[src/rtl/matmul_pkg.sv]
// Shared types and helper functions for the sequential matrix multiplier.
package matmul_pkg;

  typedef enum logic [1:0] {
    IDLE = 2'd0,
    CALC = 2'd1,
    DONE = 2'd2
  } state_e;

  function automatic int clog2(input int value);
    int r;
    r = 0;
    for (int i = 0; i < 31; i++) begin
      if ((1 << i) < value) r = i + 1;
    end
    return r;
  endfunction

  // Worst-case sum of N products of two DW-bit operands.
  function automatic int acc_width(input int dw, input int n);
    return 2 * dw + clog2(n);
  endfunction

  // Row-major packing with element (0,0) in the MSBs.
  function automatic int elem_lsb(input int row, input int col, input int n, input int w);
    return ((n * n - 1) - (row * n + col)) * w;
  endfunction

endpackage

[src/rtl/matmul_mac.sv]
// Time-shared multiply-accumulate unit with saturate/truncate output stage.
module matmul_mac import matmul_pkg::*; #(
  parameter int N   = 2,
  parameter int DW  = 8,
  parameter int OW  = 8,
  parameter bit SAT = 1'b1
) (
  input  logic          clk,
  input  logic          rst,
  input  logic          en_i,
  input  logic          clr_i,
  input  logic [DW-1:0] a_i,
  input  logic [DW-1:0] b_i,
  output logic [OW-1:0] res_o
);

  localparam int AW = acc_width(DW, N);
  localparam int XW = (AW > OW) ? AW : OW;

  logic [2*DW-1:0] prod;
  logic [AW-1:0]   acc_q, acc_d;
  logic [XW-1:0]   acc_x, max_x;

  always_comb begin
    prod  = {{DW{1'b0}}, a_i} * {{DW{1'b0}}, b_i};
    acc_d = (clr_i ? '0 : acc_q) + AW'(prod);
  end

  always_ff @(posedge clk) begin
    if (rst) begin
      acc_q <= '0;
    end else if (en_i) begin
      acc_q <= acc_d;
    end
  end

  // Output stage works on the in-flight sum so the final term is included.
  always_comb begin
    acc_x = XW'(acc_d);
    max_x = XW'({OW{1'b1}});
    if (SAT && (acc_x > max_x)) begin
      res_o = max_x[OW-1:0];
    end else begin
      res_o = acc_x[OW-1:0];
    end
  end

endmodule

[src/rtl/matrix_mult_seq.sv]
// Sequential NxN matrix multiplier: FSM, loop counters, operand and result buffers.
//   state | meaning
//   IDLE  | waiting for start; operands latched on the accepting edge
//   CALC  | one MAC per cycle, k innermost, then j, then i
//   DONE  | result buffer copied to out, done pulse issued
module matrix_mult_seq import matmul_pkg::*; #(
  parameter int N   = 2,
  parameter int DW  = 8,
  parameter int OW  = 8,
  parameter bit SAT = 1'b1
) (
  input  logic              clk,
  input  logic              rst,
  input  logic              start,
  input  logic [N*N*DW-1:0] data1,
  input  logic [N*N*DW-1:0] data2,
  output logic              busy,
  output logic              done,
  output logic [N*N*OW-1:0] out
);

  localparam int CW = clog2(N);
  localparam int MW = N * N * DW;
  localparam int RW = N * N * OW;
  localparam logic [CW-1:0] LAST = CW'(N - 1);

  state_e          state_q, state_d;
  logic [CW-1:0]   i_q, i_d, j_q, j_d, k_q, k_d;
  logic [MW-1:0]   a_q, b_q;
  logic [RW-1:0]   res_q, out_q;
  logic            done_q;
  logic            load, mac_en, wr_en, copy;
  logic [DW-1:0]   a_el, b_el;
  logic [OW-1:0]   mac_res;

  always_comb begin
    a_el = a_q[elem_lsb(int'(i_q), int'(k_q), N, DW) +: DW];
    b_el = b_q[elem_lsb(int'(k_q), int'(j_q), N, DW) +: DW];
  end

  always_comb begin
    state_d = state_q;
    i_d     = i_q;
    j_d     = j_q;
    k_d     = k_q;
    load    = 1'b0;
    mac_en  = 1'b0;
    wr_en   = 1'b0;
    copy    = 1'b0;
    unique case (state_q)
      IDLE: begin
        if (start) begin
          load    = 1'b1;
          i_d     = '0;
          j_d     = '0;
          k_d     = '0;
          state_d = CALC;
        end
      end
      CALC: begin
        mac_en = 1'b1;
        if (k_q == LAST) begin
          k_d   = '0;
          wr_en = 1'b1;
          if (j_q == LAST) begin
            j_d = '0;
            if (i_q == LAST) begin
              i_d     = '0;
              state_d = DONE;
            end else begin
              i_d = i_q + 1'b1;
            end
          end else begin
            j_d = j_q + 1'b1;
          end
        end else begin
          k_d = k_q + 1'b1;
        end
      end
      DONE: begin
        copy    = 1'b1;
        state_d = IDLE;
      end
      default: state_d = IDLE;
    endcase
  end

  always_ff @(posedge clk) begin
    if (rst) begin
      state_q <= IDLE;
      i_q     <= '0;
      j_q     <= '0;
      k_q     <= '0;
      a_q     <= '0;
      b_q     <= '0;
      res_q   <= '0;
      out_q   <= '0;
      done_q  <= 1'b0;
    end else begin
      state_q <= state_d;
      i_q     <= i_d;
      j_q     <= j_d;
      k_q     <= k_d;
      done_q  <= copy;
      if (load) begin
        a_q <= data1;
        b_q <= data2;
      end
      if (wr_en) res_q[elem_lsb(int'(i_q), int'(j_q), N, OW) +: OW] <= mac_res;
      if (copy) out_q <= res_q;
    end
  end

  matmul_mac #(
    .N  (N),
    .DW (DW),
    .OW (OW),
    .SAT(SAT)
  ) u_mac (
    .clk  (clk),
    .rst  (rst),
    .en_i (mac_en),
    .clr_i(k_q == '0),
    .a_i  (a_el),
    .b_i  (b_el),
    .res_o(mac_res)
  );

  assign busy = (state_q != IDLE);
  assign done = done_q;
  assign out  = out_q;

endmodule

[config.mk]
export PLATFORM = asap7
export DESIGN_NAME = matrix_mult_seq
export DESIGN_NICKNAME = d
export VERILOG_FILES = /design/src/rtl/matmul_pkg.sv /design/src/rtl/matmul_mac.sv /design/src/rtl/matrix_mult_seq.sv
export SDC_FILE = /design/constraint.sdc
export NUM_CORES = 1
export LEC_CHECK = 0
export BUFFER_PORTS_ARGS = -buffer_cell BUFx2_ASAP7_75t_R
export CAP_MARGIN = 20
export CORE_UTILIZATION = 61
export CORNER = WC
export DETAILED_ROUTE_END_ITERATION = 8
export PLACE_DENSITY = 0.83
export SLEW_MARGIN = 5
export SYNTH_ARGS = -nofsm -noshare
export SYNTH_HDL_FRONTEND = slang
export SYNTH_HIERARCHICAL = 1
export SYNTH_MINIMUM_KEEP_SIZE = 0
export SYNTH_SLANG_ARGS = --single-unit
[constraint.sdc]
# times in ps, capacitances in fF
create_clock -name clk -period 1510 [get_ports clk]
set_input_delay 302 -clock clk [delete_from_list [all_inputs] [get_ports clk]]
set_output_delay 302 -clock clk [all_outputs]
set_load 1 [all_outputs]
[asap7_excerpts/config.mk]
# Excerpt of asap7/config.mk
# The design's config.mk overrides what is set with ?=.
export DONT_USE_CELLS          = *x1p*_ASAP7* *xp*_ASAP7*
export DONT_USE_CELLS          += SDF* ICG*
export PLACE_DENSITY ?= 0.60
export MIN_ROUTING_LAYER       ?= M2
export MIN_CLK_ROUTING_LAYER   ?= M4
export MAX_ROUTING_LAYER       ?= M7
[asap7_excerpts/tech.lef]
# Excerpt of asap7/lef/asap7_tech_1x_201209.lef
LAYER M1
  TYPE ROUTING ;
  DIRECTION VERTICAL ;
  PITCH 0.036 ;
  WIDTH 0.018 ;
END M1
LAYER M2
  TYPE ROUTING ;
  DIRECTION HORIZONTAL ;
  WIDTH 0.018 ;
  PITCH 0.045 0.036 ;
END M2
LAYER M3
  TYPE ROUTING ;
  DIRECTION VERTICAL ;
  PITCH 0.036 ;
  WIDTH 0.018 ;
END M3
LAYER M4
  TYPE ROUTING ;
  DIRECTION HORIZONTAL ;
  PITCH 0.048 ;
  WIDTH 0.024 ;
END M4
LAYER M5
  TYPE ROUTING ;
  DIRECTION VERTICAL ;
  PITCH 0.048 ;
  WIDTH 0.024 ;
END M5
LAYER M6
  TYPE ROUTING ;
  DIRECTION HORIZONTAL ;
  PITCH 0.064 ;
  WIDTH 0.032 ;
END M6
LAYER M7
  TYPE ROUTING ;
  DIRECTION VERTICAL ;
  PITCH 0.064 ;
  WIDTH 0.032 ;
  TYPE ROUTING ;
  DIRECTION VERTICAL ;
END M7
# Excerpt of asap7/lef/asap7sc7p5t_28_R_1x_220121a.lef
SITE asap7sc7p5t
  CLASS CORE ;
  SIZE 0.054 BY 0.270 ;
END asap7sc7p5t
[asap7_excerpts/setRC.tcl]
# Excerpt of asap7/setRC.tcl
# kohm/um and fF/um, for estimates until the routed wires are extracted.
set_layer_rc -layer M2 -resistance 4.62311E-02 -capacitance 1.84542E-01
set_layer_rc -layer M3 -resistance 3.63251E-02 -capacitance 1.53955E-01
set_layer_rc -layer M4 -resistance 2.03083E-02 -capacitance 1.89434E-01
set_layer_rc -layer M5 -resistance 1.93005E-02 -capacitance 1.71593E-01
set_layer_rc -layer M6 -resistance 1.18619E-02 -capacitance 1.76146E-01
set_layer_rc -layer M7 -resistance 1.25311E-02 -capacitance 1.47030E-01
set_wire_rc -signal -resistance 3.23151E-02 -capacitance 1.73323E-01
set_wire_rc -clock -resistance 5.13971E-02 -capacitance 1.44549E-01
[asap7_excerpts/cells.lib]
/* An excerpt, not the whole library; the values are those that the flow read. Cells: for some kinds
   of gate, the type with the most total area after synthesis of the first run. It also covers part
   of the worst setup path after synthesis of the first run. Some of that path's arcs have their
   delay table, in full. Of an arc's conditions, only those that set its delay on the path are kept.
   Further tables are examples, with their first few index points only. All files have the units and
   conditions of the first. Everything else is left out. */
/* asap7/lib/NLDM/asap7sc7p5t_AO_RVT_SS_nldm_211120.lib.gz */
library (asap7sc7p5t_AO_RVT_SS_nldm_211120) {
  delay_model : table_lookup;
  capacitive_load_unit (1,ff);
  leakage_power_unit : "1pW";
  time_unit : "1ps";
  voltage_unit : "1V";
  nom_temperature : 100;
  nom_voltage : 0.63;
  operating_conditions (PVT_0P63V_100C) {
    process : 1;
    temperature : 100;
    voltage : 0.63;
  }
  lu_table_template (delay_template_7x7_x1) {
    variable_1 : input_net_transition;
    variable_2 : total_output_net_capacitance;
  }
  cell (AO21x1_ASAP7_75t_R) {
    area : 0.08748;
    pin (Y) {
      direction : output;
      function : "(A1 * A2) + (B)";
      max_capacitance : 46.08;
      timing () {
        related_pin : "A2";
        timing_sense : positive_unate;
        timing_type : combinational;
        cell_fall (delay_template_7x7_x1) {
          index_1 ("5, 10, 20, 40, 80, 160, 320");
          index_2 ("0.72, 1.44, 2.88, 5.76, 11.52, 23.04, 46.08");
          values ( \
            "28.6796, 33.2512, 41.1163, 55.5401, 83.5719, 139.281, 250.574", \
            "29.8134, 34.3991, 42.2846, 56.7174, 84.7505, 140.468, 251.76", \
            "32.7014, 37.2763, 45.1823, 59.6192, 87.6683, 143.397, 254.684", \
            "38.4522, 42.9665, 50.8931, 65.2625, 93.3159, 149.058, 260.358", \
            "46.2973, 51.1757, 59.4184, 74.1947, 102.324, 158.032, 269.329", \
            "57.0604, 62.2124, 70.5925, 85.4702, 114.114, 170.025, 281.293", \
            "71.4606, 76.9944, 85.8811, 101.054, 129.435, 185.429, 296.743" \
          );
        }
      }
    }
    pin (A1) {
      direction : input;
      capacitance : 0.514506;
    }
    pin (A2) {
      direction : input;
      capacitance : 0.528252;
    }
    pin (B) {
      direction : input;
      capacitance : 0.529141;
    }
  }
}
/* asap7/lib/NLDM/asap7sc7p5t_OA_RVT_SS_nldm_211120.lib.gz */
library (asap7sc7p5t_OA_RVT_SS_nldm_211120) {
  lu_table_template (delay_template_7x7_x1) {
    variable_1 : input_net_transition;
    variable_2 : total_output_net_capacitance;
  }
  power_lut_template (power_template_7x7_x1) {
    variable_1 : input_transition_time;
    variable_2 : total_output_net_capacitance;
  }
  cell (OA211x2_ASAP7_75t_R) {
    area : 0.11664;
    leakage_power () {
      value : 2244.72;
    }
    pin (Y) {
      direction : output;
      function : "(A1 * B * C) + (A2 * B * C)";
      max_capacitance : 92.16;
      internal_power () {
        related_pin : "C";
        when : "(!A1 * A2 * B)";
        rise_power (power_template_7x7_x1) {
          index_1 ("5, 10");
          index_2 ("1.44, 2.88");
          values ( \
            "0.144204, 0.147983", \
            "0.143526, 0.147316" \
          );
        }
      }
    }
    pin (A1) {
      direction : input;
      capacitance : 0.452518;
    }
    pin (A2) {
      direction : input;
      capacitance : 0.481403;
    }
    pin (B) {
      direction : input;
      capacitance : 0.364942;
    }
    pin (C) {
      direction : input;
      capacitance : 0.375156;
    }
  }
  cell (OA221x2_ASAP7_75t_R) {
    area : 0.23328;
    pin (Y) {
      direction : output;
      function : "(A1 * B1 * C) + (A1 * B2 * C) + (A2 * B1 * C) + (A2 * B2 * C)";
      max_capacitance : 92.16;
      timing () {
        related_pin : "B2";
        timing_sense : positive_unate;
        timing_type : combinational;
        when : "(A1 * !A2 * !B1 * C)";
        cell_fall (delay_template_7x7_x1) {
          index_1 ("5, 10, 20, 40, 80, 160, 320");
          index_2 ("1.44, 2.88, 5.76, 11.52, 23.04, 46.08, 92.16");
          values ( \
            "48.876, 54.9491, 64.563, 80.6314, 109.72, 165.999, 277.822", \
            "49.9921, 56.0607, 65.6751, 81.7536, 110.837, 167.115, 278.955", \
            "52.5053, 58.557, 68.1959, 84.2509, 113.345, 169.621, 281.465", \
            "58.6202, 64.6687, 74.2898, 90.1482, 119.245, 175.533, 287.381", \
            "70.9103, 77.0008, 86.6497, 102.793, 131.914, 188.211, 300.049", \
            "89.9226, 96.4452, 106.666, 123.112, 152.66, 209.044, 320.879", \
            "116.753, 124.018, 134.896, 152.077, 181.929, 238.722, 350.854" \
          );
        }
      }
    }
    pin (A1) {
      direction : input;
      capacitance : 0.803396;
    }
    pin (A2) {
      direction : input;
      capacitance : 0.862698;
    }
    pin (B1) {
      direction : input;
      capacitance : 0.78509;
    }
    pin (B2) {
      direction : input;
      capacitance : 0.84716;
    }
    pin (C) {
      direction : input;
      capacitance : 0.839372;
    }
  }
}
/* asap7/lib/NLDM/asap7sc7p5t_SEQ_RVT_SS_nldm_220123.lib */
library (asap7sc7p5t_SEQ_RVT_SS_nldm_220123) {
  power_lut_template (passive_power_template_7x1) {
    variable_1 : input_transition_time;
  }
  cell (DFFHQNx1_ASAP7_75t_R) {
    area : 0.2916;
    leakage_power () {
      value : 3148.24;
    }
    pin (QN) {
      direction : output;
      function : "IQN";
      max_capacitance : 46.08;
    }
    pin (CLK) {
      direction : input;
      capacitance : 0.446638;
      internal_power () {
        when : "(!D * !QN)";
        fall_power (passive_power_template_7x1) {
          index_1 ("5, 10, 20");
          values ( \
            "0.451302, 0.449199, 0.445102" \
          );
        }
      }
    }
    pin (D) {
      direction : input;
      capacitance : 0.524726;
    }
    ff (IQN,IQNN) {
      clocked_on : "CLK";
      next_state : "!D";
    }
  }
}
/* asap7/lib/NLDM/asap7sc7p5t_SIMPLE_RVT_SS_nldm_211120.lib.gz */
library (asap7sc7p5t_SIMPLE_RVT_SS_nldm_211120) {
  lu_table_template (delay_template_7x7_x1) {
    variable_1 : input_net_transition;
    variable_2 : total_output_net_capacitance;
  }
  cell (FAx1_ASAP7_75t_R) {
    area : 0.20412;
    pin (CON) {
      direction : output;
      function : "(!A * !B) + (!A * !CI) + (!B * !CI)";
      max_capacitance : 46.08;
    }
    pin (SN) {
      direction : output;
      function : "(A * B * !CI) + (A * !B * CI) + (!A * B * CI) + (!A * !B * !CI)";
      max_capacitance : 46.08;
      timing () {
        related_pin : "CON";
        timing_sense : negative_unate;
        timing_type : combinational_fall;
        when : "(A * B * !CI)";
        cell_fall (delay_template_7x7_x1) {
          index_1 ("5, 10, 20, 40, 80, 160, 320");
          index_2 ("0.72, 1.44, 2.88, 5.76, 11.52, 23.04, 46.08");
          values ( \
            "12.6039, 17.5573, 27.3107, 46.6968, 85.3799, 162.684, 317.284", \
            "14.3896, 19.342, 29.1364, 48.5374, 87.2172, 164.574, 319.148", \
            "18.0133, 22.9981, 32.7617, 52.1549, 90.8735, 168.256, 322.784", \
            "24.0216, 30.1571, 40.2189, 59.6543, 98.2342, 175.656, 330.342", \
            "32.0357, 40.5144, 53.7964, 74.6572, 113.298, 190.663, 344.961", \
            "42.3928, 54.2927, 72.6105, 100.436, 142.833, 220.702, 375.271", \
            "56.4104, 72.7694, 98.4662, 136.505, 194.663, 280.695, 434.569" \
          );
        }
      }
    }
    pin (A) {
      direction : input;
      capacitance : 1.68142;
    }
    pin (B) {
      direction : input;
      capacitance : 1.83977;
    }
    pin (CI) {
      direction : input;
      capacitance : 1.3961;
    }
  }
  cell (NAND2x1_ASAP7_75t_R) {
    area : 0.08748;
    leakage_power () {
      value : 1019.9;
    }
    pin (Y) {
      direction : output;
      function : "(!A) + (!B)";
      max_capacitance : 46.08;
    }
    pin (A) {
      direction : input;
      capacitance : 0.924899;
    }
    pin (B) {
      direction : input;
      capacitance : 0.924444;
    }
  }
}
# Word-level counts from Yosys, hierarchy flattened
# Index checks and enable logic that the tools add are counted.
[classes]
multipliers = 1
n_addsub = 11
eq_ne = 6
muxes = 24
magnitude_cmp = 1
shifts = 4
n_reduce_logical = 7
[op_table]
columns = ["op", "count"]
rows = [
  ["$shiftx A32 B7 Y8", 2],
  ["$neg A7 Y33", 1],
  ["$shift A8 B33 Y32 const A", 1],
  ["$shiftx A8 B33 Y32", 1],
  ["$bwmux W32", 1],
  ["$add A17 B16 Y17", 1],
  ["$gt A17 B8 Y1 const B", 1],
  ["$mux W17", 1],
  ["$mul A8 B8 Y16", 1],
  ["$mux W1", 13],
  ["$sub A2 B3 Y4 const A", 3],
  ["$add A2 B1 Y3", 3],
  ["$mux W2", 4],
  ["$mux W8", 1],
  ["$ne A2 B2 Y1 const B", 4],
  ["$reduce_and A4 Y1", 2],
  ["$pmux W1 S2", 3],
  ["$pmux W2 S2", 1],
  ["$reduce_bool A2 Y1", 2],
  ["$add A1 B1 Y1 const B", 3],
  ["$reduce_and A3 Y1", 1],
  ["$eq A2 B1 Y1 const B", 1],
  ["$eq A2 B2 Y1 const B", 1],
  ["$logic_not A2 Y1", 1],
  ["$reduce_and A2 Y1", 1],
]
[word_totals]
reg_bits = 151
output_inout_bits = 34
elab_cells = 64
input_bits = 67

# Logic depth before layout (Yosys ltp)
# Gate-level depths: netlist of the first run.
[depth]
ltp_word = 9
depth_mapped = 25
depth_no_buf = 22

# Cells and area by module
# The synthesis of the first run kept the hierarchy.
[by_module_without_submodules]
columns = ["module", "seq_area_each_um2", "area_per_inst_um2", "n_inst", "cells_each"]
rows = [
  ["matrix_mult_seq", 39.074, 96.359, 1, 751],
  ["matmul_mac", 4.957, 51.511, 1, 443],
]

# Least setup slack after synthesis of the first run
# No wires, ideal clock.
[synth_timing]
kind = "reg-to-reg"
from = "register j_q"
to = "register res_q[28]"
arrival_ps = 1350.9
path_stages_with_launch = 25
setup_ps = 10.9
synth_period_minus_slack_ps = 1361.8
setup_slack_ps = 148.2
n_path_buf = 3
required_time_ps = 1499.1
cell_sequence = "DFFHQNx1 -> BUFx2 -> BUFx2 -> OR2x2 -> OAI21x1 -> AO21x1 -> BUFx2 -> AND2x2 -> FAx1 -> INVx1 -> FAx1 -> INVx1 -> FAx1 -> INVx1 -> FAx1 -> OA31x2 -> OA221x2 -> OA211x2 -> OR3x2 -> MAJx2 -> OA221x2 -> XOR2x2 -> OR4x2 -> NAND2x1 -> OAI21x1"
[synth_via]
elab_chain_len = 9
elab_cells_between_ends = 13
classes_between = "add/sub: 6; mul: 1; order compare: 1; shift: 3; mux: 2"
[synth_lines]
columns = ["element", "line_no", "source"]
rows = [
  ["from (decl)", "matrix_mult_seq.sv:28", "logic [CW-1:0] i_q, i_d, j_q, j_d, k_q, k_d;"],
  ["from (signal assigned)", "matrix_mult_seq.sv:102", "j_q <= j_d;"],
  ["$add A2 B1 Y3", "matmul_pkg.sv:26", "return ((n * n - 1) - (row * n + col)) * w;"],
  ["$sub A2 B3 Y4", "matmul_pkg.sv:26", ""],
  ["$shiftx A32 B7 Y8", "matrix_mult_seq.sv:38", "b_el = b_q[elem_lsb(int'(k_q), int'(j_q), N, DW) +: DW];"],
  ["net b_el[7]", "matrix_mult_seq.sv:33", "logic [DW-1:0] a_el, b_el;"],
  ["$mul A8 B8 Y16", "matmul_mac.sv:25", "prod = {{DW{1'b0}}, a_i} * {{DW{1'b0}}, b_i};"],
  ["$add A17 B16 Y17", "matmul_mac.sv:26", "acc_d = (clr_i ? '0 : acc_q) + AW'(prod);"],
  ["$gt A17 B8 Y1", "matmul_mac.sv:41", "if (SAT && (acc_x > max_x)) begin"],
  ["$mux W8", "matmul_mac.sv:41", ""],
  ["net mac_res[4]", "matrix_mult_seq.sv:34", "logic [OW-1:0] mac_res;"],
  ["$shiftx A8 B33 Y32", "matrix_mult_seq.sv:109", "if (wr_en) res_q[elem_lsb(int'(i_q), int'(j_q), N, OW) +: OW] <= mac_res;"],
  ["$bwmux W32", "matrix_mult_seq.sv:109", ""],
  ["to (signal, indexed assignment)", "matrix_mult_seq.sv:109", ""],
  ["to (decl)", "matrix_mult_seq.sv:30", "logic [RW-1:0] res_q, out_q;"],
]
# The timed path passes the listed nets, and every way through them passes these cells.
# A chain may end at the register's enable or synchronous reset.

# Worst setup path after layout of the first run
[layout_timing]
from = "register j_q"
to = "register res_q[15]"
[layout_via]
elab_chain_len = 9
elab_cells_between_ends = 13
classes_between = "add/sub: 6; mul: 1; order compare: 1; shift: 3; mux: 2"
[layout_lines]
columns = ["element", "line_no"]
rows = [
  ["$add A2 B1 Y3 (*)", "matmul_pkg.sv:26"],
  ["$sub A2 B3 Y4 (*)", "matmul_pkg.sv:26"],
  ["$shiftx A32 B7 Y8 (*)", "matrix_mult_seq.sv:38"],
  ["net b_el[1]", "matrix_mult_seq.sv:33"],
  ["$mul A8 B8 Y16 (*)", "matmul_mac.sv:25"],
  ["$add A17 B16 Y17 (*)", "matmul_mac.sv:26"],
  ["$gt A17 B8 Y1", "matmul_mac.sv:41"],
  ["$mux W8 (*)", "matmul_mac.sv:41"],
  ["net mac_res[7]", "matrix_mult_seq.sv:34"],
  ["$shiftx A8 B33 Y32 (*)", "matrix_mult_seq.sv:109"],
  ["$bwmux W32 (*)", "matrix_mult_seq.sv:109"],
]
# The timed path passes the listed nets; every way through them passes the cells marked *.

# The excerpt's cells in the synthesized netlist of the first run
[synth_cells_by_type]
columns = ["cell", "count", "total_area_um2"]
rows = [
  ["DFFHQNx1", 151, 44.032],
  ["OA211x2", 132, 15.396],
  ["NAND2x1", 118, 10.323],
  ["FAx1", 46, 9.390],
  ["AO21x1", 61, 5.336],
  ["OA221x2", 3, 0.700],
  ["other types (35)", 683, 62.694],
  ["total", 1194, 147.870],
]

# Cell delays on the worst setup path before layout of the first run
# No wires, ideal clock.
[synth_path_start]
kind = "reg-to-reg"
launch_clock_arrival_ps = 0.0
[synth_arcs]
columns = ["cell", "pins", "edge_in_out", "input_slew_ps", "load_fF", "cell_delay_ps", "t_out_ps"]
rows = [
  ["DFFHQNx1", "CLK -> QN", "rise -> rise", 0.0, 1.09, 71.0, 71.0],
  ["BUFx2", "A -> Y", "rise -> rise", 33.6, 7.46, 55.0, 126.0],
  ["BUFx2", "A -> Y", "rise -> rise", 58.3, 6.18, 57.8, 183.8],
  ["OR2x2", "B -> Y", "rise -> rise", 49.9, 1.17, 39.4, 223.2],
  ["OAI21x1", "B -> Y", "rise -> fall", 16.4, 0.53, 14.2, 237.4],
  ["AO21x1", "A2 -> Y", "fall -> fall", 21.3, 0.51, 31.7, 269.1],
  ["BUFx2", "A -> Y", "fall -> fall", 13.6, 4.92, 40.9, 310.0],
  ["AND2x2", "A -> Y", "fall -> fall", 31.5, 1.68, 40.0, 350.0],
  ["FAx1", "A -> CON", "fall -> rise", 17.1, 1.86, 47.5, 397.5],
  ["FAx1", "CON -> SN", "rise -> fall", 84.1, 0.58, 30.9, 428.3],
  ["INVx1", "A -> Y", "fall -> rise", 36.4, 1.39, 25.2, 453.5],
  ["FAx1", "CI -> SN", "rise -> fall", 29.8, 0.58, 58.7, 512.2],
  ["(+2 left out)", "n/a", "n/a", "n/a", "n/a", "n/a", "n/a"],
  ["INVx1", "A -> Y", "fall -> rise", 35.3, 1.39, 24.8, 620.8],
  ["FAx1", "CI -> SN", "rise -> fall", 29.5, 4.64, 182.5, 803.3],
  ["OA31x2", "B1 -> Y", "fall -> fall", 142.5, 2.21, 87.4, 890.7],
  ["OA221x2", "B2 -> Y", "fall -> fall", 29.0, 0.36, 50.7, 941.4],
  ["OA211x2", "B -> Y", "fall -> fall", 17.3, 1.02, 54.9, 996.3],
  ["OR3x2", "B -> Y", "fall -> fall", 22.3, 2.46, 61.4, 1057.7],
  ["MAJx2", "B -> Y", "fall -> fall", 28.6, 0.85, 47.8, 1105.5],
  ["OA221x2", "A2 -> Y", "fall -> fall", 17.6, 0.89, 55.4, 1160.8],
  ["XOR2x2", "B -> Y", "fall -> fall", 18.7, 4.79, 55.0, 1215.9],
  ["OR4x2", "B -> Y", "fall -> fall", 35.1, 0.89, 70.2, 1286.1],
  ["NAND2x1", "A -> Y", "fall -> rise", 24.8, 3.96, 43.3, 1329.4],
  ["OAI21x1", "A2 -> Y", "rise -> fall", 67.5, 0.52, 21.5, 1350.9],
]
[synth_capture]
arrival_ps = 1350.9
required_time_ps = 1499.1
setup_slack_ps = 148.2

==> metrics.txt, run 1 <==
status=finished clean; Ant. Diodes=0; crit path max fanout=24; HPWL after DPL=about 1900 µm; I/O Buffers=100; worst vdd ir=about 0.94 mV; sink of the worst hold path=res_q[10]; Synth Cell Area=~150 µm²; pwr/cell area=around 1800 nW/µm²; worst path cell trace=BUFx3 -> NAND2x1 -> OA211x2 -> AO21x1 -> AND2x2 -> FAx1 -> INVx1 -> FAx1 -> XOR2x2 -> FAx1 -> INVx1 -> FAx1 -> MAJx2 -> MAJx2 -> OA211x2 -> OR3x2 -> MAJx2 -> OA221x2 -> XOR2x2 -> OR4x2 -> NAND2x1 -> OAI21x1; synth warn=33; worst r2r src=j_q; ys async rst share=0%; Initial DRT Pass Iterations=4; Avg Synthesized Cell Area=between 0.1 and 0.15 µm²; dominant cells by area after synthesis=DFFHQNx1 30%, OA211x2 10%, NAND2x1 7.0%, FAx1 6.3%, BUFx2 5.9%; Clock Skew=around 12 ps; R2R depth=22; Initial Utilization=between 60% and 70%; Seq pwr share=approximately 39%; cell repeated most along the worst path=FAx1; Clk Latency, worst-skew pair=between 100 and 150 ps; share of the synthesized area in the top cell type=approximately 30%; Num CTS Buffers=17; Net Sw Power=81.6 µW; Die Y=roughly 18 µm; fin crit period=~1500 ps; DRC viols=0; area of the multi-input gates=between 70 and 80 µm²; sequential share of the synthesized area=a little under 30%; M4 WL=approximately 230 µm; M4 Use GR=under 10%; DRT M2 WL=approximately 960 µm; most frequent cells in the layout=158 x INVx1, 149 x DFFHQNx1, 132 x OA211x2, 119 x BUFx2, 118 x NAND2x1; hold_sp=res_q[10]; commonest non-fill, non-tap cell in the layout=INVx1; largest net degree at the start of global routing=between 90 and 100; final setup fails=0; adder-cell share of the synthesized area=about 7.4%; critical path type=flip-flop to flip-flop; core area=around 240 µm²; grt ovf=0; RSZ-0062 raised after global routing=false; CTS tree=done; XOR/XNOR share of the synthesized area=under 10%; dpl cells=1237; routed via count=~9300; I/O pins=101; synth unique cells=a little over 40; Yosys top cell by area=DFFHQNx1; post-synthesis simple-gate area fraction=about a fifth; hold depth=2; Filler cells=about 1200; Critical Path AT=around 1600 ps; number of max-cap violations=0; fin cells=1279; Seq cells post-synth=between 150 and 200; fmax=0.684 GHz; final WL=around 2500 µm; Worst-path clk slew=around 26 ps; P_int=about 190 µW; largest family of logic cells by synthesized area=compound AO/OA/AOI/OAI gates; worst hold path type=flip-flop to flip-flop; setup tns final=0 ps; Logic pwr share=between 20% and 30%; Hold Fails Final Rpt=0; Iteration-0 DRC Markers=300; depth of the CTS H-tree=4; startpoint type of the worst setup path=flip-flop; vias in the first global route=8745; Antenna Nets Post-Route=0; Syn Nets=1307; M3 GRT Util=~21%; global-route wire length before repair=4150 µm; share of cells above drive strength 1=about two fifths; compound-cell area share of the yosys netlist=20.7%; Cells after Synth=between 1000 and 1500; busiest grt layer=M2; max-slew violation count=0; CTS-repair resized insts=0; M3 WL=between 1000 and 1500 µm; Setup crit end kind=flip-flop; Register Area=between 40 and 50 µm²; row count=between 50 and 60; clock share of power=about a third; Hold WS=94.9 ps; vias per cell=just over 7; final cycle utilization of the critical path=96.8%; Rel. slew slack=15.8%; final RePlAce weighted congestion=approximately 0.58; measured slew at the worst slew-check pin=about 270 ps; slowest stage delay, CP=approximately 150 ps; Leak=~2000 nW; clk sink count=between 150 and 200; GR Util M2=between 20% and 30%; Root Buffer=BUFx4; gr usage total=~10%; CTS Buffer Depth=2; area delta synth->final=0.611%; fin nets=roughly 1300; slowest CP cell=FAx1; Worst R2R Setup Slack=around 48 ps; Critical Path RT=approximately 1600 ps; ys flop type=DFFHQNx1; switching portion of total power=slightly above 30%; chip width=about 18 µm; WL/cell=between 1.5 and 2 µm; die area=309 µm²; Critical R2R Capture=res_q[15]
how the worst max path moves through the flow:
| stage | from | endpoint | slack, ps | depth (start not counted) |
|---|---|---|---|---|
| floorplan | j_q | res_q[28] | 148 | 24 |
| global placement | j_q | res_q[28] | 48 | 22 |
| detailed placement | j_q | res_q[4] | 30 | 22 |
| CTS | i_q | res_q[15] | 12 | 22 |
| global route | j_q | res_q[23] | 7 | 22 |
| finish | j_q | res_q[15] | 48 | 22 |
worst max-delay path: cells and delay by family, from the launching register on:
family	cells	cell delay, ps
flops	1	107
buf+inv	3	161
simple gates	5	263
compound gates	5	263
xor+xnor	2	124
fa+ha+maj	7	516
power groups by stage:
stage               Combinational [mW]  Sequential (mW)  Clock, mW
floorplan                       0.0718            0.107          0
finish                          0.0717            0.104     0.0932
global route                    0.0749            0.104     0.0969
CTS                             0.0699            0.104     0.0936
global placement                0.0689            0.107          0
detailed placement              0.0696            0.107          0
cell usage after synthesis, types with 10 or more instances:
| cell | number |
|---|---|
| INVx1 | 160 |
| FAx1 | 46 |
| BUFx2 | 119 |
| OR2x2 | 22 |
| OA211x2 | 132 |
| OR3x1 | 43 |
| NAND2x1 | 118 |
| AO21x1 | 61 |
| OR4x2 | 10 |
| XOR2x2 | 19 |
| BUFx6f | 58 |
| MAJx2 | 12 |
| DFFHQNx1 | 151 |
| OAI21x1 | 50 |
| AND2x2 | 63 |
| XNOR2x2 | 35 |
| NOR2x1 | 33 |
area by class of cell:
| cell class | instances | area share [%] |
|---|---|---|
| Timing Repair Buffer | 124 | 6.13 |
| Sequential cell | 151 | 29.6 |
| Multi-Input combinational cell | 697 | 52.9 |
| Clock inverter | 10 | 1.35 |
| Inverter | 161 | 4.77 |
| Tap cell | 114 | 2.23 |
| Clock buffer | 22 | 2.99 |
flip-flops by register name (all words and copies together) (netlist names):
register,cells
state_q,2
j_q,1
u_mac/acc_q,17
out,32
b_q,32
k_q,1
a_q,32
res_q,32
done,1
i_q,1
metrics by stage:
step | utilization (%) | cell area, µm² | setup slack [ps] | total power, mW
CTS | 62.1 | 148 | 11.9 | 0.268
global route | 62.4 | 149 | 7.01 | 0.276
detailed placement | 59.3 | 142 | 29.6 | 0.177
floorplan | - | 148 | 148 | 0.178
global placement | 59.3 | 142 | 47.7 | 0.176
finish | 62.4 | 149 | 48.0 | 0.269
cell families (layout without fill, tap and decap cells):
kind of cell	count (synthesis)	in the layout
flops	151	151
fa+ha+maj	58	58
xor+xnor	56	56
buf+inv	346	317
simple gates	313	313
compound gates	270	270
routing by layer:
metal  part of all wire, %  up-vias
M1                       -     3604
M2                      38     5131
M3                      51      487
M5                     2.1        0
M6                       0        0
M7                       0        -
M4                     9.1       62
timing repair:
item / in CTS / in global routing
setup buffers: 0 / 10
setup endpoints to repair: 0 / 32
hold buffers: 0 / 0
No activity file was read; power rests on OpenSTA's default activity.
==> run 2, diff against run 1 <==
- CAP_MARGIN: 20 -> 15
- CELL_PAD_IN_SITES_DETAIL_PLACEMENT: not set -> 0
- CELL_PAD_IN_SITES_GLOBAL_PLACEMENT: not set -> 1
- CORE_UTILIZATION: 61 -> 48
- PLACE_DENSITY: 0.83 -> not set
- PLACE_DENSITY_LB_ADDON: not set -> 0.12
==> metrics.txt, run 2 (synthesized netlist as in run 1, its figures left out) <==
status=finished clean; Worst R2R Setup Slack=66 ps (+18 ps); pre-CTS setup slack=54.7 ps (+25.1 ps); Root Buffer=BUFx4; fin cells=1285 (+0.47%); HPWL after DPL=1990 µm (+6.2%); final WL=2740 µm (+8.3%); DRC viols=0 (unchanged); fin crit period=1444 ps (-17.7 ps); Antenna Nets Post-Route=0 (unchanged); Hold Fails Final Rpt=0 (unchanged); slowest stage delay, CP=159 ps (+5 ps); R2R depth=21 (-4.5%); Rel. slew slack=23.3% (+7.5 points); global-route wire length before repair=4410 µm (+6.2%); crit path max fanout=20 (-17%); Critical Path AT=1557 ps (-15 ps); chip width=19.6 µm (+11%); final cycle utilization of the critical path=95.6% (-1.2 points); Clk Latency, worst-skew pair=129 ps (about the same); Setup crit end=res_q[28]; share of cells above drive strength 1=40.2% (-0.41 points); M3 WL=1270 µm (-1.0%); gr usage total=8.92% (-1.2 points); final RePlAce weighted congestion=0.568 (-1.9%); depth of the CTS H-tree=4 (unchanged); critical path type=flip-flop to flip-flop; DRT M2 WL=1230 µm (+28%); fin nets=1257 (-0.63%); I/O Buffers=100 (unchanged); worst r2r src=k_q; P_int=190 µW (+2.3%); startpoint type of the worst setup path=flip-flop; clock share of power=36.9% (+2.3 points); number of max-cap violations=0 (unchanged); dpl cells=1251 (+1.1%); Worst-path clk slew=28 ps (+2 ps); CTS Buffer Depth=2 (unchanged); Worst Path Buf+Inv=3 (unchanged); vias in the first global route=8498 (-2.8%); RSZ-0062 raised after global routing=false; die area=382 µm² (+24%); Worst path depth=21 (-4.5%); Post-DP Area=142 µm² (+0.29%); CTS tree=done; Ant. Diodes=0 (unchanged); clk sink count=151 (unchanged); M4 WL=180 µm (-21%); largest net degree at the start of global routing=98 (+6.5%); routed via count=9035 (-2.7%); Critical Path RT=1623 ps (+3 ps); vias per cell=7.03 (-3.1%); WL/cell=2.13 µm (+7.8%); slowest CP cell=FAx1; cts hold-fix bufs=0 (unchanged); Initial DRT Pass Iterations=4 (unchanged); Critical R2R Capture=res_q[28]; Leak=1960 nW (+0.34%); Seq pwr share=37.6% (-1.1 points); Setup crit end kind=flip-flop; Logic pwr share=25.5% (-1.2 points); max-slew violation count=0 (unchanged); worst path cell trace=INVx1 -> OA211x2 -> AO21x1 -> AND2x2 -> FAx1 -> INVx1 -> FAx1 -> XOR2x2 -> FAx1 -> INVx1 -> FAx1 -> MAJx2 -> MAJx2 -> OA211x2 -> OR3x2 -> MAJx2 -> OA221x2 -> XOR2x2 -> OR4x2 -> NAND2x1 -> OAI21x1; CP startpoint=k_q; Num CTS Buffers=17 (unchanged); setup tns final=0 ps (unchanged); Net Sw Power=84.3 µW (+3.4%); grt ovf=0 (unchanged); fmax=0.692 GHz (+1.2%); Die Y=19.6 µm (+11%); CTS-repair resized insts=0 (unchanged); final setup fails=0 (unchanged); measured slew at the worst slew-check pin=246 ps (-24.0 ps); Initial Utilization=48.9% (-13 points); most frequent cells in the layout=158 x INVx1, 149 x DFFHQNx1, 132 x OA211x2, 118 x NAND2x1, 114 x BUFx2; pwr/cell area=1850 nW/µm² (+2.1%); cell repeated most along the worst path=FAx1; delay-heaviest family, CP=adder cells; setup slack after layout=65.8 ps (+17.7 ps); worst hold path type=flip-flop to flip-flop; commonest non-fill, non-tap cell in the layout=INVx1; Iteration-0 DRC Markers=275 (-8.3%); Clock Skew=10.5 ps (-1.53 ps); highest metal used=M5; worst vdd ir=0.820 mV (-13%); I/O pins=101 (unchanged); core area=302 µm² (+27%); switching portion of total power=30.6% (+0.23 points); Post-Layout Inst Area=149 µm² (+0.46%); row count=64 (+12%); area delta synth->final=1.08%
run 2: stage by stage:
| step | util (%) | power [mW] | hold slack (ps) |
|---|---|---|---|
| 5_1_grt | 49.4 | 0.285 | 97.2 |
| 3_5_place_dp | 47.0 | 0.178 | 93.4 |
| 2_1_floorplan | - | 0.178 | 90.9 |
| 3_3_place_gp | 47.0 | 0.177 | 93.6 |
| 6_report | 49.4 | 0.276 | 93.5 |
| 4_1_cts | 49.4 | 0.277 | 94.5 |
run 2: worst min path at each step:
stage / startpoint / to / slack (ps) / cells after the start
floorplan: res_q[0] / res_q[0] / 91 / 2
global placement: res_q[28] / res_q[28] / 94 / 2
detailed placement: res_q[28] / res_q[28] / 93 / 2
CTS: res_q[21] / res_q[21] / 94 / 2
global route: res_q[10] / res_q[10] / 97 / 2
finish: res_q[22] / res_q[22] / 94 / 2
run 2: routing by layer:
layer,up-vias,track usage [%]
M1,3588,-
M2,5018,22.9
M3,367,16.4
M4,62,2.31
M5,0,1.98
M6,0,0
M7,-,0
run 2: repair_timing:
item	4_1_cts	5_1_grt
hold endpoints to repair	0	0
setup buffers	0	2
endpoints found under the setup margin	0	32
run 2: final cells by class:
type | instances | area (µm²)
Inverter | 161 | 7.10
Tap cell | 128 | 3.73
Multi-Input combinational cell | 697 | 78.7
Timing Repair Buffer | 116 | 8.56
Fill cell | 1647 | 153
Clock buffer | 21 | 4.75
Sequential cell | 151 | 44.1
Clock inverter | 11 | 2.54
run 2: power by group through the flow:
stage | clock (mW) | sequential [mW] | combinational [mW]
6_report | 0.102 | 0.104 | 0.0703
5_1_grt | 0.106 | 0.104 | 0.0742
4_1_cts | 0.103 | 0.104 | 0.0707
3_5_place_dp | 0 | 0.107 | 0.0706
3_3_place_gp | 0 | 0.107 | 0.0704
2_1_floorplan | 0 | 0.107 | 0.0718
run 2: tightest hold or removal path: cells and delay by family (launching register included):
| kind | cells | cell delay, ps |
|---|---|---|
| and+or+nand+nor | 1 | 28 |
| AOI/OAI and AO/OA | 1 | 11 |
| DFF | 1 | 77 |
==> run 3, diff against run 2 <==
- CORE_ASPECT_RATIO: not set -> 0.9
==> metrics.txt, run 3 (synthesized netlist as in run 1, its figures left out) <==
row count=61 (-4.7%); Rel. slew slack=23.8% (+0.54 points); slowest stage delay, CP=159 ps (about the same); slowest CP cell=FAx1; largest net degree at the start of global routing=77 (-21%); status=finished clean; share of cells above drive strength 1=40.6% (+0.41 points); setup tns final=0 ps (unchanged); M3 WL=1260 µm (-1.3%); Clk Latency, worst-skew pair=130 ps (about the same); chip width=20.5 µm (+4.9%); crit path max fanout=20 (unchanged); Setup crit end kind=flip-flop; worst hold path type=flip-flop to flip-flop; pwr/cell area=1790 nW/µm² (-2.8%); final setup fails=0 (unchanged); RSZ-0062 raised after global routing=false; pre-CTS setup slack=40.1 ps (-14.6 ps); Clock Skew=13.5 ps (+3.06 ps); final WL=2710 µm (-0.99%); Antenna Nets Post-Route=0 (unchanged); measured slew at the worst slew-check pin=244 ps (-1.72 ps); Iteration-0 DRC Markers=208 (-24%); Critical R2R Capture=res_q[26]; Root Buffer=BUFx4; clk sink count=151 (unchanged); Num CTS Buffers=17 (unchanged); CTS Buffer Depth=2 (unchanged); hold depth=2 (unchanged); fin crit period=1442 ps (-1.88 ps); Filler cells=1655 (+0.49%); global-route wire length before repair=4330 µm (-1.8%); Initial Utilization=48.6% (-0.30 points); final RePlAce weighted congestion=0.564 (-0.70%); Ant. Diodes=0 (unchanged); most frequent cells in the layout=158 x INVx1, 149 x DFFHQNx1, 132 x OA211x2, 120 x BUFx2, 118 x NAND2x1; Leak=1950 nW (-0.57%); Worst-path clk slew=25 ps (-3 ps); M4 WL=154 µm (-14%); grt ovf=0 (unchanged); CTS tree=done; setup slack after layout=67.6 ps (+1.88 ps); Worst R2R Setup Slack=68 ps (+2 ps); routed via count=9074 (+0.43%); Register Area=44.1 µm² (unchanged); Die Y=18.7 µm (-4.6%); area of the multi-input gates=78.7 µm² (unchanged); commonest non-fill, non-tap cell in the layout=INVx1; DRT M2 WL=1250 µm (+2.0%); max-slew violation count=0 (unchanged); Critical Path RT=1620 ps (-3 ps); I/O Buffers=100 (unchanged); I/O pins=101 (unchanged); hold_sp=res_q[2]; Worst Path Buf+Inv=5 (+2); HPWL after DPL=1990 µm (-0.11%); fin nets=1265 (+0.64%); R2R depth=23 (+9.5%); gr usage total=8.89% (-0.035 points); core area=304 µm² (+0.61%); DRC viols=0 (unchanged); Initial DRT Pass Iterations=3 (-1); depth of the CTS H-tree=4 (unchanged); sink of the worst hold path=res_q[2]; final cycle utilization of the critical path=95.5% (-0.12 points); die area=382 µm² (about the same); fmax=0.693 GHz (+0.13%); number of max-cap violations=0 (unchanged); WL/cell=2.11 µm (-1.1%); worst r2r src=k_q; worst path cell trace=INVx1 -> OA211x2 -> AO21x1 -> BUFx2 -> AND2x2 -> XNOR2x2 -> XNOR2x2 -> FAx1 -> INVx1 -> FAx1 -> INVx1 -> FAx1 -> BUFx3 -> XNOR2x2 -> OR4x2 -> OA211x2 -> OR3x2 -> MAJx2 -> OA221x2 -> XOR2x2 -> OR4x2 -> NAND2x1 -> OAI21x1; area delta synth->final=0.208%; Critical Path AT=1552 ps (-5 ps); Hold Fails Final Rpt=0 (unchanged); vias in the first global route=8504 (+0.071%); worst vdd ir=0.657 mV (-20%); delay-heaviest family, CP=adder cells; vias per cell=7.05 (+0.28%); startpoint type of the worst setup path=flip-flop; critical path type=flip-flop to flip-flop
run 3: cell types whose count changed in the layout (fill, tap and decap cells not counted), sizes merged:
cell	change
CKINVDC	-5
BUF	+13
run 3: final cells by class:
type / count / area share [%]
multi-input combinational: 697 / 53.1
sequential: 151 / 29.7
timing repair buffer: 124 / 6.17
inverter: 161 / 4.79
clock buffer: 26 / 3.23
tap: 122 / 2.40
clock inverter: 6 / 0.551
run 3: worst reg2reg max path, stage by stage, from the launching register on:
cell      delay [ps]
DFFHQNx2          84
INVx1             68
OA211x2           96
AO21x1            50
BUFx2             45
AND2x2            37
XNOR2x2           45
XNOR2x2           58
FAx1              61
INVx1             31
FAx1              59
INVx1             30
FAx1             159
BUFx3             56
XNOR2x2           42
OR4x2             74
OA211x2           55
OR3x2             63
MAJx2             49
OA221x2           56
XOR2x2            61
OR4x2             73
NAND2x1           46
OAI21x1           27
run 3: worst max path at each step:
stage / start / end / slack [ps] / cells past startpoint
2_1_floorplan: j_q / res_q[28] / 148 / 24
3_3_place_gp: j_q / res_q[28] / 62 / 22
3_5_place_dp: j_q / res_q[27] / 40 / 22
4_1_cts: k_q / res_q[27] / 30 / 21
5_1_grt: k_q / res_q[5] / 11 / 23
6_report: k_q / res_q[26] / 68 / 23
run 3: through the flow:
step                      hold WS, ps  power (mW)  util (%)  std cells  instance area (µm²)
after floorplan                  90.9       0.178         -       1194                  148
after global placement           94.2       0.178      46.7       1247                  142
after detailed placement         93.5       0.178      46.7       1247                  142
after CTS                        94.8       0.266      48.5       1279                  148
after global routing             98.4       0.274      48.7       1287                  148
final                            94.0       0.266      48.7       1287                  148
run 3: per-layer routing:
metal	GRT usage [%]	part of all wire [%]
M2	22.4	46
M3	16.8	46
M4	2.55	5.7
M5	1.84	1.8
M6	0	0
M7	0	0
run 3: report_power, final:
part / internal, mW / switching (mW) / total (mW)
clock: 0.0524 / 0.0372 / 0.0897
sequential: 0.0998 / 0.00388 / 0.104
combinational: 0.0340 / 0.0366 / 0.0721
total: 0.186 / 0.0778 / 0.266
run 3: what timing repair did:
action,in CTS,in global routing
endpoints found under the setup margin,0,32
setup buffers,0,8
hold buffers,0,0
resized for setup,0,0
